===== src/rtl/uart_receiver.sv =====
// rtl/uart_receiver.sv - 8N1 serial receiver with start-edge and byte-valid pulses
module uart_receiver #(
  parameter int DIV_WIDTH = 32
) (
  input  logic                 clk,
  input  logic                 reset,
  input  logic                 ser_rx,
  input  logic [DIV_WIDTH-1:0] cfg_divider,
  output logic [7:0]           data,
  output logic                 valid,
  output logic                 starting
);

  typedef enum logic [2:0] {
    IDLE,
    START,
    DATA,
    STOP,
    WAIT_IDLE
  } state_t;

  state_t               state;
  logic                 rx_meta;
  logic                 rxs;
  logic [DIV_WIDTH-1:0] counter;
  logic [DIV_WIDTH-1:0] div_q;
  logic [DIV_WIDTH-1:0] div_eff;
  logic [DIV_WIDTH-1:0] half;
  logic [DIV_WIDTH-1:0] last_cnt;
  logic [2:0]           bit_idx;
  logic [7:0]           shift;

  // Dividers below 2 would leave no room for a mid-bit sample point.
  assign div_eff  = (cfg_divider < DIV_WIDTH'(2)) ? DIV_WIDTH'(2) : cfg_divider;
  assign half     = div_q >> 1;
  assign last_cnt = div_q - DIV_WIDTH'(1);

  // Two-flop synchronizer; both stages idle high so reset does not look like a start bit.
  always_ff @(posedge clk or posedge reset) begin
    if (reset) begin
      rx_meta <= 1'b1;
      rxs     <= 1'b1;
    end else begin
      rx_meta <= ser_rx;
      rxs     <= rx_meta;
    end
  end

  // Frame FSM: start-bit check H cycles after the start pulse, then one sample per bit period.
  always_ff @(posedge clk or posedge reset) begin
    if (reset) begin
      state    <= IDLE;
      counter  <= '0;
      div_q    <= DIV_WIDTH'(2);
      bit_idx  <= 3'd0;
      shift    <= 8'h00;
      data     <= 8'h00;
      valid    <= 1'b0;
      starting <= 1'b0;
    end else begin
      valid    <= 1'b0;
      starting <= 1'b0;
      case (state)
        IDLE: begin
          if (!rxs) begin
            starting <= 1'b1;
            counter  <= '0;
            div_q    <= div_eff;
            state    <= START;
          end
        end
        START: begin
          if (counter == half) begin
            counter <= '0;
            bit_idx <= 3'd0;
            // A line that is high again at mid start bit was only a glitch.
            state   <= rxs ? IDLE : DATA;
          end else begin
            counter <= counter + DIV_WIDTH'(1);
          end
        end
        DATA: begin
          if (counter == last_cnt) begin
            counter <= '0;
            shift   <= {rxs, shift[7:1]};
            bit_idx <= bit_idx + 3'd1;
            if (bit_idx == 3'd7) begin
              state <= STOP;
            end
          end else begin
            counter <= counter + DIV_WIDTH'(1);
          end
        end
        STOP: begin
          if (counter == last_cnt) begin
            counter <= '0;
            if (rxs) begin
              data  <= shift;
              valid <= 1'b1;
              state <= IDLE;
            end else begin
              // Framing error or break: drop the byte and wait for the line to recover.
              state <= WAIT_IDLE;
            end
          end else begin
            counter <= counter + DIV_WIDTH'(1);
          end
        end
        WAIT_IDLE: begin
          if (rxs) begin
            state <= IDLE;
          end
        end
        default: state <= IDLE;
      endcase
    end
  end

endmodule


===== config.mk =====
export PLATFORM = asap7
export DESIGN_NAME = uart_receiver
export DESIGN_NICKNAME = d
export VERILOG_FILES = /design/src/rtl/uart_receiver.sv
export SDC_FILE = /design/constraint.sdc
export NUM_CORES = 1
export LEC_CHECK = 0
export ABC_AREA = 0
export ABC_CLOCK_PERIOD_IN_PS = 530
export BUFFER_PORTS_ARGS = -buffer_cell BUFx2_ASAP7_75t_R
export CORE_MARGIN = 2
export CORE_UTILIZATION = 40
export CORNER = BC
export CTS_BUF_LIST = BUFx4_ASAP7_75t_R BUFx8_ASAP7_75t_R
export DETAILED_ROUTE_END_ITERATION = 7
export GPL_TIMING_DRIVEN = 1
export HOLD_SLACK_MARGIN = 2.0
export PLACE_DENSITY = 0.7
export SLEW_MARGIN = 10
export SYNTH_ARGS = -nofsm -noshare
export SYNTH_HDL_FRONTEND = slang
export SYNTH_SLANG_ARGS = --single-unit

===== constraint.sdc =====
# times in ps, capacitances in fF
create_clock -name clk -period 530 [get_ports clk]
set_input_delay 53 -clock clk [delete_from_list [all_inputs] [get_ports clk]]
set_output_delay 53 -clock clk [all_outputs]
set_load 0.5 [all_outputs]

-- Yosys cells after proc, flatten, opt, wreduce, memory -nomap -nowiden
Cells that the tools add are included.
- latch bits: 0
- flip-flop bits (word level): 90
- bits in writable memories: 0
- memories kept: 0
- output and inout port bits: 10
- ROM bits: 0
- logic and storage cells: 60
- shift-type cells: 0
- reduce and logical (&&, ||, !) cells: 10
- divide/modulo/power cells: 0
- equal/unequal tests: 13
- order comparisons: 1
- bitwise operators: 1
- add/subtract/negate cells: 3
- multiplexer cells: 22
- $mul: 0
- operators by type and width (cell ; count):
    $mux W32 ; 4
    $pmux W32 S3 ; 1
    $add A32 B1 Y32 const B ; 1
    $eq A32 B31 Y1 ; 1
    $eq A32 B32 Y1 ; 1
    $lt A32 B2 Y1 const B ; 1
    $sub A32 B1 Y32 const B ; 1
    $mux W3 ; 9
    $pmux W3 S5 ; 1
    $ne A2 B2 Y1 const B ; 6
    $eq A3 B2 Y1 const B ; 2
    $eq A3 B3 Y1 const B ; 2
    $pmux W3 S2 ; 1
    $reduce_and A2 Y1 ; 3
    $reduce_and A3 Y1 ; 2
    $reduce_and A6 Y1 ; 1
    $mux W1 ; 5
    $add A3 B1 Y3 const B ; 1
    $eq A3 B1 Y1 const B ; 1
    $logic_not A3 Y1 ; 1
    $reduce_bool A3 Y1 ; 1
    $mux W2 ; 1
    $reduce_bool A2 Y1 ; 1
    $reduce_or A2 Y1 ; 1
    $not A1 Y1 ; 1

-- Longest topological paths before layout
Gate-level depths: netlist of the first run.
- depth in word-level cells: 4
- gate-level depth with buffers: 12
- mapped depth without buffers: 8

-- Least setup slack after synthesis of the first run
Ideal clock, no wire load.
- path type: reg-to-reg
- start point: register div_q[2]
- end point: register bit_idx[2]
- path slack: 211.8 ps
- required time: 514.4 ps
- path buffers: 4
- period minus slack after synthesis: 318.2 ps
- library setup time: 15.6 ps
- arrival: 302.6 ps
- stages on the path, launching flop included: 13
- cells stage by stage: DFFASRHQNx1 BUFx6f AND4x2 BUFx6f AND3x1 XNOR2x2 OR4x1 OR5x1 OR4x1 BUFx6f BUFx12f OA21x2 OAI22x1
- word-level cells in the longest chain between the ends: 4
- RTL lines (what ; line ; text):
    start, declared ; 26 ; logic [DIV_WIDTH-1:0] div_q;
    start signal, assigned ; 68 ; div_q <= div_eff;
    $sub A32 B1 Y32 ; 36 ; assign last_cnt = div_q - DIV_WIDTH'(1);
    $eq A32 B32 Y1 ; 83 ; if (counter == last_cnt) begin
    $ne A2 B2 Y1 (no source line) ; n/a ;
    $reduce_and A3 Y1 (no source line) (*) ; n/a ;
    end signal, assigned ; 86 ; bit_idx <= bit_idx + 3'd1;
    end, declared ; 30 ; logic [2:0] bit_idx;
Every way passes the cells marked *; elsewhere a longest branch is shown, timed or not.
A chain may end at the register's enable or synchronous reset.

-- Worst setup path in the final report of the first run
- start point: register div_q[1]
- end point: register bit_idx[0]
Same word-level chain as after synthesis.

==> results.toml, run 1 <==
[detailed_routing]
ant_nets = 0
drtIter0Drc = 130
drt-total-wl_mm = 1.84
drcViolationCount = 0
drtPass1Iterations = 4
via_per_inst = 7.39
vias = 6150
wl_per_cell_um = 2.22

[clock_network]
postCtsSetupRepairBufs = 0
root_buffer = "BUFx4"
cts_resized = 0
cts_buffer_depth = 2
cts_buffers = 9
htree_num_levels = 3
insertion_delay_ps = 50
cts.sink_count = 90
cts.clk_slew.worst_paths_ps = 21
cts_tree = "done"

[hold_path]
hold_depth = 2
hp-class = "in -> reg"
min_from = "ser_rx"
min_to = "rx_meta$_DFF_PP1_"

[floorplan]
core_um2 = 222
die-area_um2 = 363
die_y_um = 19.1
start_util_pct = 40.9
num_io_pins = 45
die_x_um = 19.1
rows = 55

[layout]
area_growth_pct = 8.68
final_cell_mix = "DFFASRHQNx1, TIEHIx1, NAND2x1, OA21x2, BUFx2"
drive_above_1_share_pct = 36.3
fin_nets = 753
diodes = 0

[grt]
grt_overflow_total = 0
grt_pass1_vias = 5399
grt_max_degree = 52
grt_pass1_wl_mm = 2.85
grt_use_total_pct = 6.04

[power]
p_per_area_nw_per_um2 = 9780
p_comb_share_pct = 45.1
sequentialPowerShare_pct = 38.3
switchingPower_mw = 0.361
power_mw = 0.965
p_int_mw = 0.604
clockPowerShare_pct = 16.6
vdd_ir_drop_max_uv = 2270
switching_share_pct = 37.4
leakagePower_nw = 51.8

[placed_design]
port-buffer-count = 44
dp_hpwl_mm = 1.40
gp_congestion = 0.587

[worst_setup_path]
r2r_end = "bit_idx[0]$_DFFE_PP0P_"
critPathMaxFanout = 25
worstReg2RegStart = "div_q[1]$_DFFE_PP1P_"
crit_required_ps = 565
reg2reg_depth = 8
cp-end-kind = "flop"
rrSetupSlack_ps = 115
crit_type = "reg -> reg"
startpoint_type = "flop"
worst_ep_arrival_time_ps = 451

[job]
maxCapViolCount = 0

[logic_synthesis]
ys.flop_type = "DFFASRHQNx1"
synth-async-reset-ratio_pct = 100
postSynthCellCount = 614
yosys_warnings = 1
syn_area_per_cell_um2 = 0.148
synthDistinctLibCells = 44
synth-seq-cells = 90
synthesis.area_um2 = 90.8
seq_area_frac_synth_pct = 37.6

[timing]
maxSlewHeadroom_pct = 39.0
finalCriticalPeriod_ps = 415
setup-tns-final_ps = 0
setup_viol = 0
hold_viol = 0
rsz0062_at_grt = "false"
worstMarginPinSlew_ps = 195
fin_crit_sh_pct = 78.4
fmax_ghz = 2.41
maxSlewViolCount = 0
skew_ps = 3.94

[status]
outcome = "complete, no violations"
## flip-flops by register name, summed over array words and instances, names as in the netlist
register,count
rxs,1
state,3
starting,1
bit_idx,3
valid,1
div_q,32
data,8
rx_meta,1
shift,8
counter,32
## synth_stat cells, types with 3 or more instances
library cell	number	area [um2]
AND2x2	22	1.92
AND2x4	3	0.437
AND3x1	34	2.97
AND3x2	7	0.714
AND4x1	12	1.22
AND4x2	6	0.700
AND5x1	6	0.700
AO21x1	10	0.875
AO22x1	6	0.787
AO31x2	3	0.700
AOI21x1	24	2.80
BUFx2	19	1.39
BUFx3	11	0.962
BUFx6f	10	1.46
DFFASRHQNx1	90	34.1
INVx1	36	1.57
NAND2x1	52	4.55
NOR2x1	8	0.700
OA21x2	51	5.21
OAI21x1	9	1.05
OAI22x1	7	1.02
OR2x2	13	1.14
OR3x1	23	2.01
OR4x1	34	3.47
OR4x2	4	0.467
OR5x1	12	1.40
XNOR2x2	35	5.61
XOR2x2	44	7.06
## critical path, cell delays in order, from the launching register on
cell and delay (ps):
DFFASRHQNx1 62, AND4x2 54, AND4x1 53, AND2x2 24, XNOR2x2 24, OR5x1 35, OR4x1 80, NOR2x2 38
AO21x1 20
## per-layer routing
metal  GRT usage, %  wire (um)
M4             1.07        123
M5             1.99         76
M7                0          0
M3             12.4        936
M2             13.8        708
M6                0          0
## area by class of cell
| class | count | area [um2] |
|---|---|---|
| Clock buffer | 12 | 1.44 |
| Sequential cell | 90 | 34.1 |
| Multi-Input combinational cell | 445 | 50.7 |
| Tap cell | 110 | 3.21 |
| Tie cell | 90 | 3.94 |
| Clock inverter | 3 | 0.277 |
| Fill cell | 1139 | 123 |
| Inverter | 36 | 1.59 |
| Timing Repair Buffer | 46 | 3.37 |
## power by group through the flow
stage               Clock [mW]  Combinational, mW  Sequential, mW
finish                   0.160              0.435           0.369
global route             0.169              0.450           0.374
CTS                      0.162              0.433           0.369
detailed placement           0              0.431           0.375
global placement             0              0.432           0.375
floorplan                    0              0.459           0.322
## per-stage QoR
stage | hold slack, ps | utilization, % | std cells | worst slack, ps | cell area [um2]
after floorplan | 30.8 | - | 703 | 212 | 94.7
after global placement | 31.0 | 43.6 | 816 | 125 | 96.8
after detailed placement | 31.2 | 43.6 | 816 | 122 | 96.8
after CTS | 10.8 | 44.4 | 832 | 119 | 98.6
after global routing | 9.78 | 44.4 | 832 | 106 | 98.6
final | 12.2 | 44.4 | 832 | 115 | 98.6
## worst max-delay path by stage
| stage | from | endpoint | slack (ps) |
|---|---|---|---|
| 3_3_place_gp | div_q[1]$_DFFE_PP1P_ | bit_idx[0]$_DFFE_PP0P_ | 125 |
| 3_5_place_dp | div_q[1]$_DFFE_PP1P_ | bit_idx[0]$_DFFE_PP0P_ | 122 |
| 6_report | div_q[1]$_DFFE_PP1P_ | bit_idx[0]$_DFFE_PP0P_ | 115 |
| 2_1_floorplan | div_q[2]$_DFFE_PP0P_ | bit_idx[2]$_DFFE_PP0P_ | 212 |
| 5_1_grt | div_q[1]$_DFFE_PP1P_ | bit_idx[0]$_DFFE_PP0P_ | 106 |
| 4_1_cts | div_q[1]$_DFFE_PP1P_ | bit_idx[0]$_DFFE_PP0P_ | 119 |
## cell families (layout without fill, tap and decap cells)
kind of cell	Yosys count	count (layout)	synth area share [%]
XOR/XNOR	80	80	14.2
other	1	90	0.0482
AO/OA/AOI/OAI	120	120	15.4
buffers and inverters	78	97	6.51
AND/OR/NAND/NOR	245	245	26.3
flip-flops	90	90	37.6
## repair_timing
item | CTS | global route
hold buffers | 1 | 0
endpoints found under the setup margin | 0 | 0
hold endpoints to repair | 1 | 0
Power figures use the tool's default switching activity.
==> run 2, diff against run 1 <==
--- a/config.mk
+++ b/config.mk
@@ -6,7 +6,7 @@
 export NUM_CORES = 1
 export LEC_CHECK = 0
 export ABC_AREA = 0
-export ABC_CLOCK_PERIOD_IN_PS = 530
+export ABC_CLOCK_PERIOD_IN_PS = 405
 export BUFFER_PORTS_ARGS = -buffer_cell BUFx2_ASAP7_75t_R
 export CORE_MARGIN = 2
 export CORE_UTILIZATION = 40
==> constraint.sdc (replaced) <==
# times in ps, capacitances in fF
create_clock -name clk -period 405 [get_ports clk]
set_input_delay 40.5 -clock clk [delete_from_list [all_inputs] [get_ports clk]]
set_output_delay 40.5 -clock clk [all_outputs]
set_load 0.5 [all_outputs]
==> results.toml, run 2 (synthesis gave the netlist of run 1 again) <==
[power]
clockPowerShare_pct = 15.8
vdd_ir_drop_max_uv = 3130
p_per_area_nw_per_um2 = 12700
sequentialPowerShare_pct = 37.0
leakagePower_nw = 53.4
p_int_mw = 0.798
switching_share_pct = 37.3
switchingPower_mw = 0.474
p_comb_share_pct = 47.2

[clock_network]
cts_buffers = 9
cts.sink_count = 90
cts.clk_slew.worst_paths_ps = 20
cts_buffer_depth = 2
insertion_delay_ps = 50
root_buffer = "BUFx4"
postCtsSetupRepairBufs = 0
cts_tree = "done"
htree_num_levels = 3

[hold_path]
min_from = "cfg_divider[21]"
hold_depth = 2
min_to = "div_q[21]$_DFFE_PP0P_"
hp-class = "in -> reg"

[layout]
final_cell_mix = "DFFASRHQNx1, TIEHIx1, BUFx2, NAND2x1, OA21x2"
fin_nets = 775
diodes = 0
drive_above_1_share_pct = 38.3
top_regs = "counter x32, div_q x32"
fillerInstances = 1123
final_util_pct = 45.2
area_growth_pct = 10.7

[timing]
setup-tns-final_ps = 0
maxSlewHeadroom_pct = 45.0
skew_ps = 3.51
rsz0062_at_grt = "false"
fin_crit_sh_pct = 91.3
hold_viol = 0
worstMarginPinSlew_ps = 176
maxSlewViolCount = 0
finalCriticalPeriod_ps = 370
setup_viol = 0
fmax_ghz = 2.70

[job]
maxCapViolCount = 0

[worst_setup_path]
crit_chain = "AND4x2 -> AND4x1 -> AND2x2 -> XNOR2x2 -> OR5x1 -> OR4x1 -> BUFx6f -> OA21x2 -> AOI21x1"
reg2reg_depth = 9
startpoint_type = "flop"
crit_required_ps = 440
max_stage_delay_ps = 55
cp-end-kind = "flop"
r2r_end = "data[1]$_DFFE_PP0P_"
rrSetupSlack_ps = 35
crit_buf_inv = 1
worst_ep_arrival_time_ps = 405
crit_family = "simple AND/OR/NAND/NOR gates"
critPathMaxFanout = 19
crit_type = "reg -> reg"
critPathSlowestCell = "DFFASRHQNx1"
worstReg2RegStart = "div_q[3]$_DFFE_PP0P_"

[placed_design]
gp_congestion = 0.562
port-buffer-count = 44
dp_hpwl_mm = 1.45

[grt]
grt_pass1_wl_mm = 2.91
grt_use_total_pct = 6.20
grt_max_degree = 52
grt_overflow_total = 0
grt_pass1_vias = 5415

[floorplan]
die_y_um = 19.1
die-area_um2 = 363
die_x_um = 19.1
num_io_pins = 45
rows = 55
core_um2 = 222
start_util_pct = 40.9

[detailed_routing]
drtIter0Drc = 177
drcViolationCount = 0
vias = 6237
ant_nets = 0
drt-total-wl_mm = 1.90
drtPass1Iterations = 3
wl_per_cell_um = 2.22
via_per_inst = 7.29

[status]
outcome = "complete, no violations"
==> run 2: cell count changes in the layout (fill, tap and decap cells not counted), moves of 2 or more <==
cell and delta:
BUFx2 +13, BUFx6f +2, BUFx3 +7, INVx2 +2
==> run 2: layer usage <==
layer,track usage [%],routed length (um),vias to the layer above
M7,0,0,-
M6,0,0,0
M5,2.11,89,0
M4,1.33,125,64
M3,12.7,969,313
M2,14.0,714,3553
M1,-,-,2307
==> run 2: power by group through the flow <==
stage,sequential [mW],combinational (mW),clock [mW]
2_1_floorplan,0.421,0.601,0
3_3_place_gp,0.477,0.591,0
3_5_place_dp,0.478,0.592,0
4_1_cts,0.470,0.595,0.203
5_1_grt,0.477,0.620,0.212
6_report,0.470,0.600,0.201
==> run 2: repair_timing <==
item / 4_1_cts / 5_1_grt
hold buffers: 4 / 10
gates resized for setup: 0 / 0
endpoints found under the hold margin: 3 / 10
==> run 2: worst max-delay path by stage <==
stage | end | slack [ps] | from | cells past startpoint
2_1_floorplan | bit_idx[2]$_DFFE_PP0P_ | 87 | div_q[2]$_DFFE_PP0P_ | 12
3_3_place_gp | data[4]$_DFFE_PP0P_ | 48 | div_q[3]$_DFFE_PP0P_ | 9
3_5_place_dp | data[2]$_DFFE_PP0P_ | 43 | div_q[3]$_DFFE_PP0P_ | 9
4_1_cts | data[1]$_DFFE_PP0P_ | 39 | div_q[3]$_DFFE_PP0P_ | 9
5_1_grt | data[1]$_DFFE_PP0P_ | 27 | div_q[0]$_DFFE_PP0P_ | 9
6_report | data[1]$_DFFE_PP0P_ | 35 | div_q[3]$_DFFE_PP0P_ | 9
==> run 2: cell type report <==
class	count	area [um2]	share of cell area, %
Timing Repair Buffer	68	5.22	5.20
Inverter	36	1.59	1.58
Tap cell	110	3.21	3.19
Tie cell	90	3.94	3.92
Sequential cell	90	34.1	34.0
Multi-Input combinational cell	445	50.7	50.5
Clock inverter	4	0.306	0.305
Clock buffer	12	1.37	1.36
==> run 2: per-stage QoR <==
step | worst slack (ps) | area [um2] | total power [mW] | std cells | hold WS (ps)
floorplan | 86.8 | 94.7 | 1.02 | 703 | 30.5
global placement | 47.7 | 97.7 | 1.07 | 825 | 31.2
detailed placement | 43.1 | 97.7 | 1.07 | 825 | 31.5
CTS | 38.8 | 99.7 | 1.27 | 845 | 2.12
global route | 27.3 | 100 | 1.31 | 855 | 2.48
finish | 35.2 | 100 | 1.27 | 855 | 4.72
==> run 2: worst reg2reg max path: stages, from the launching register on <==
cell and delay [ps]:
DFFASRHQNx1 55, AND4x2 50, AND4x1 57, AND2x2 25, XNOR2x2 24, OR5x1 35, OR4x1 49, BUFx6f 31
OA21x2 21, AOI21x1 9
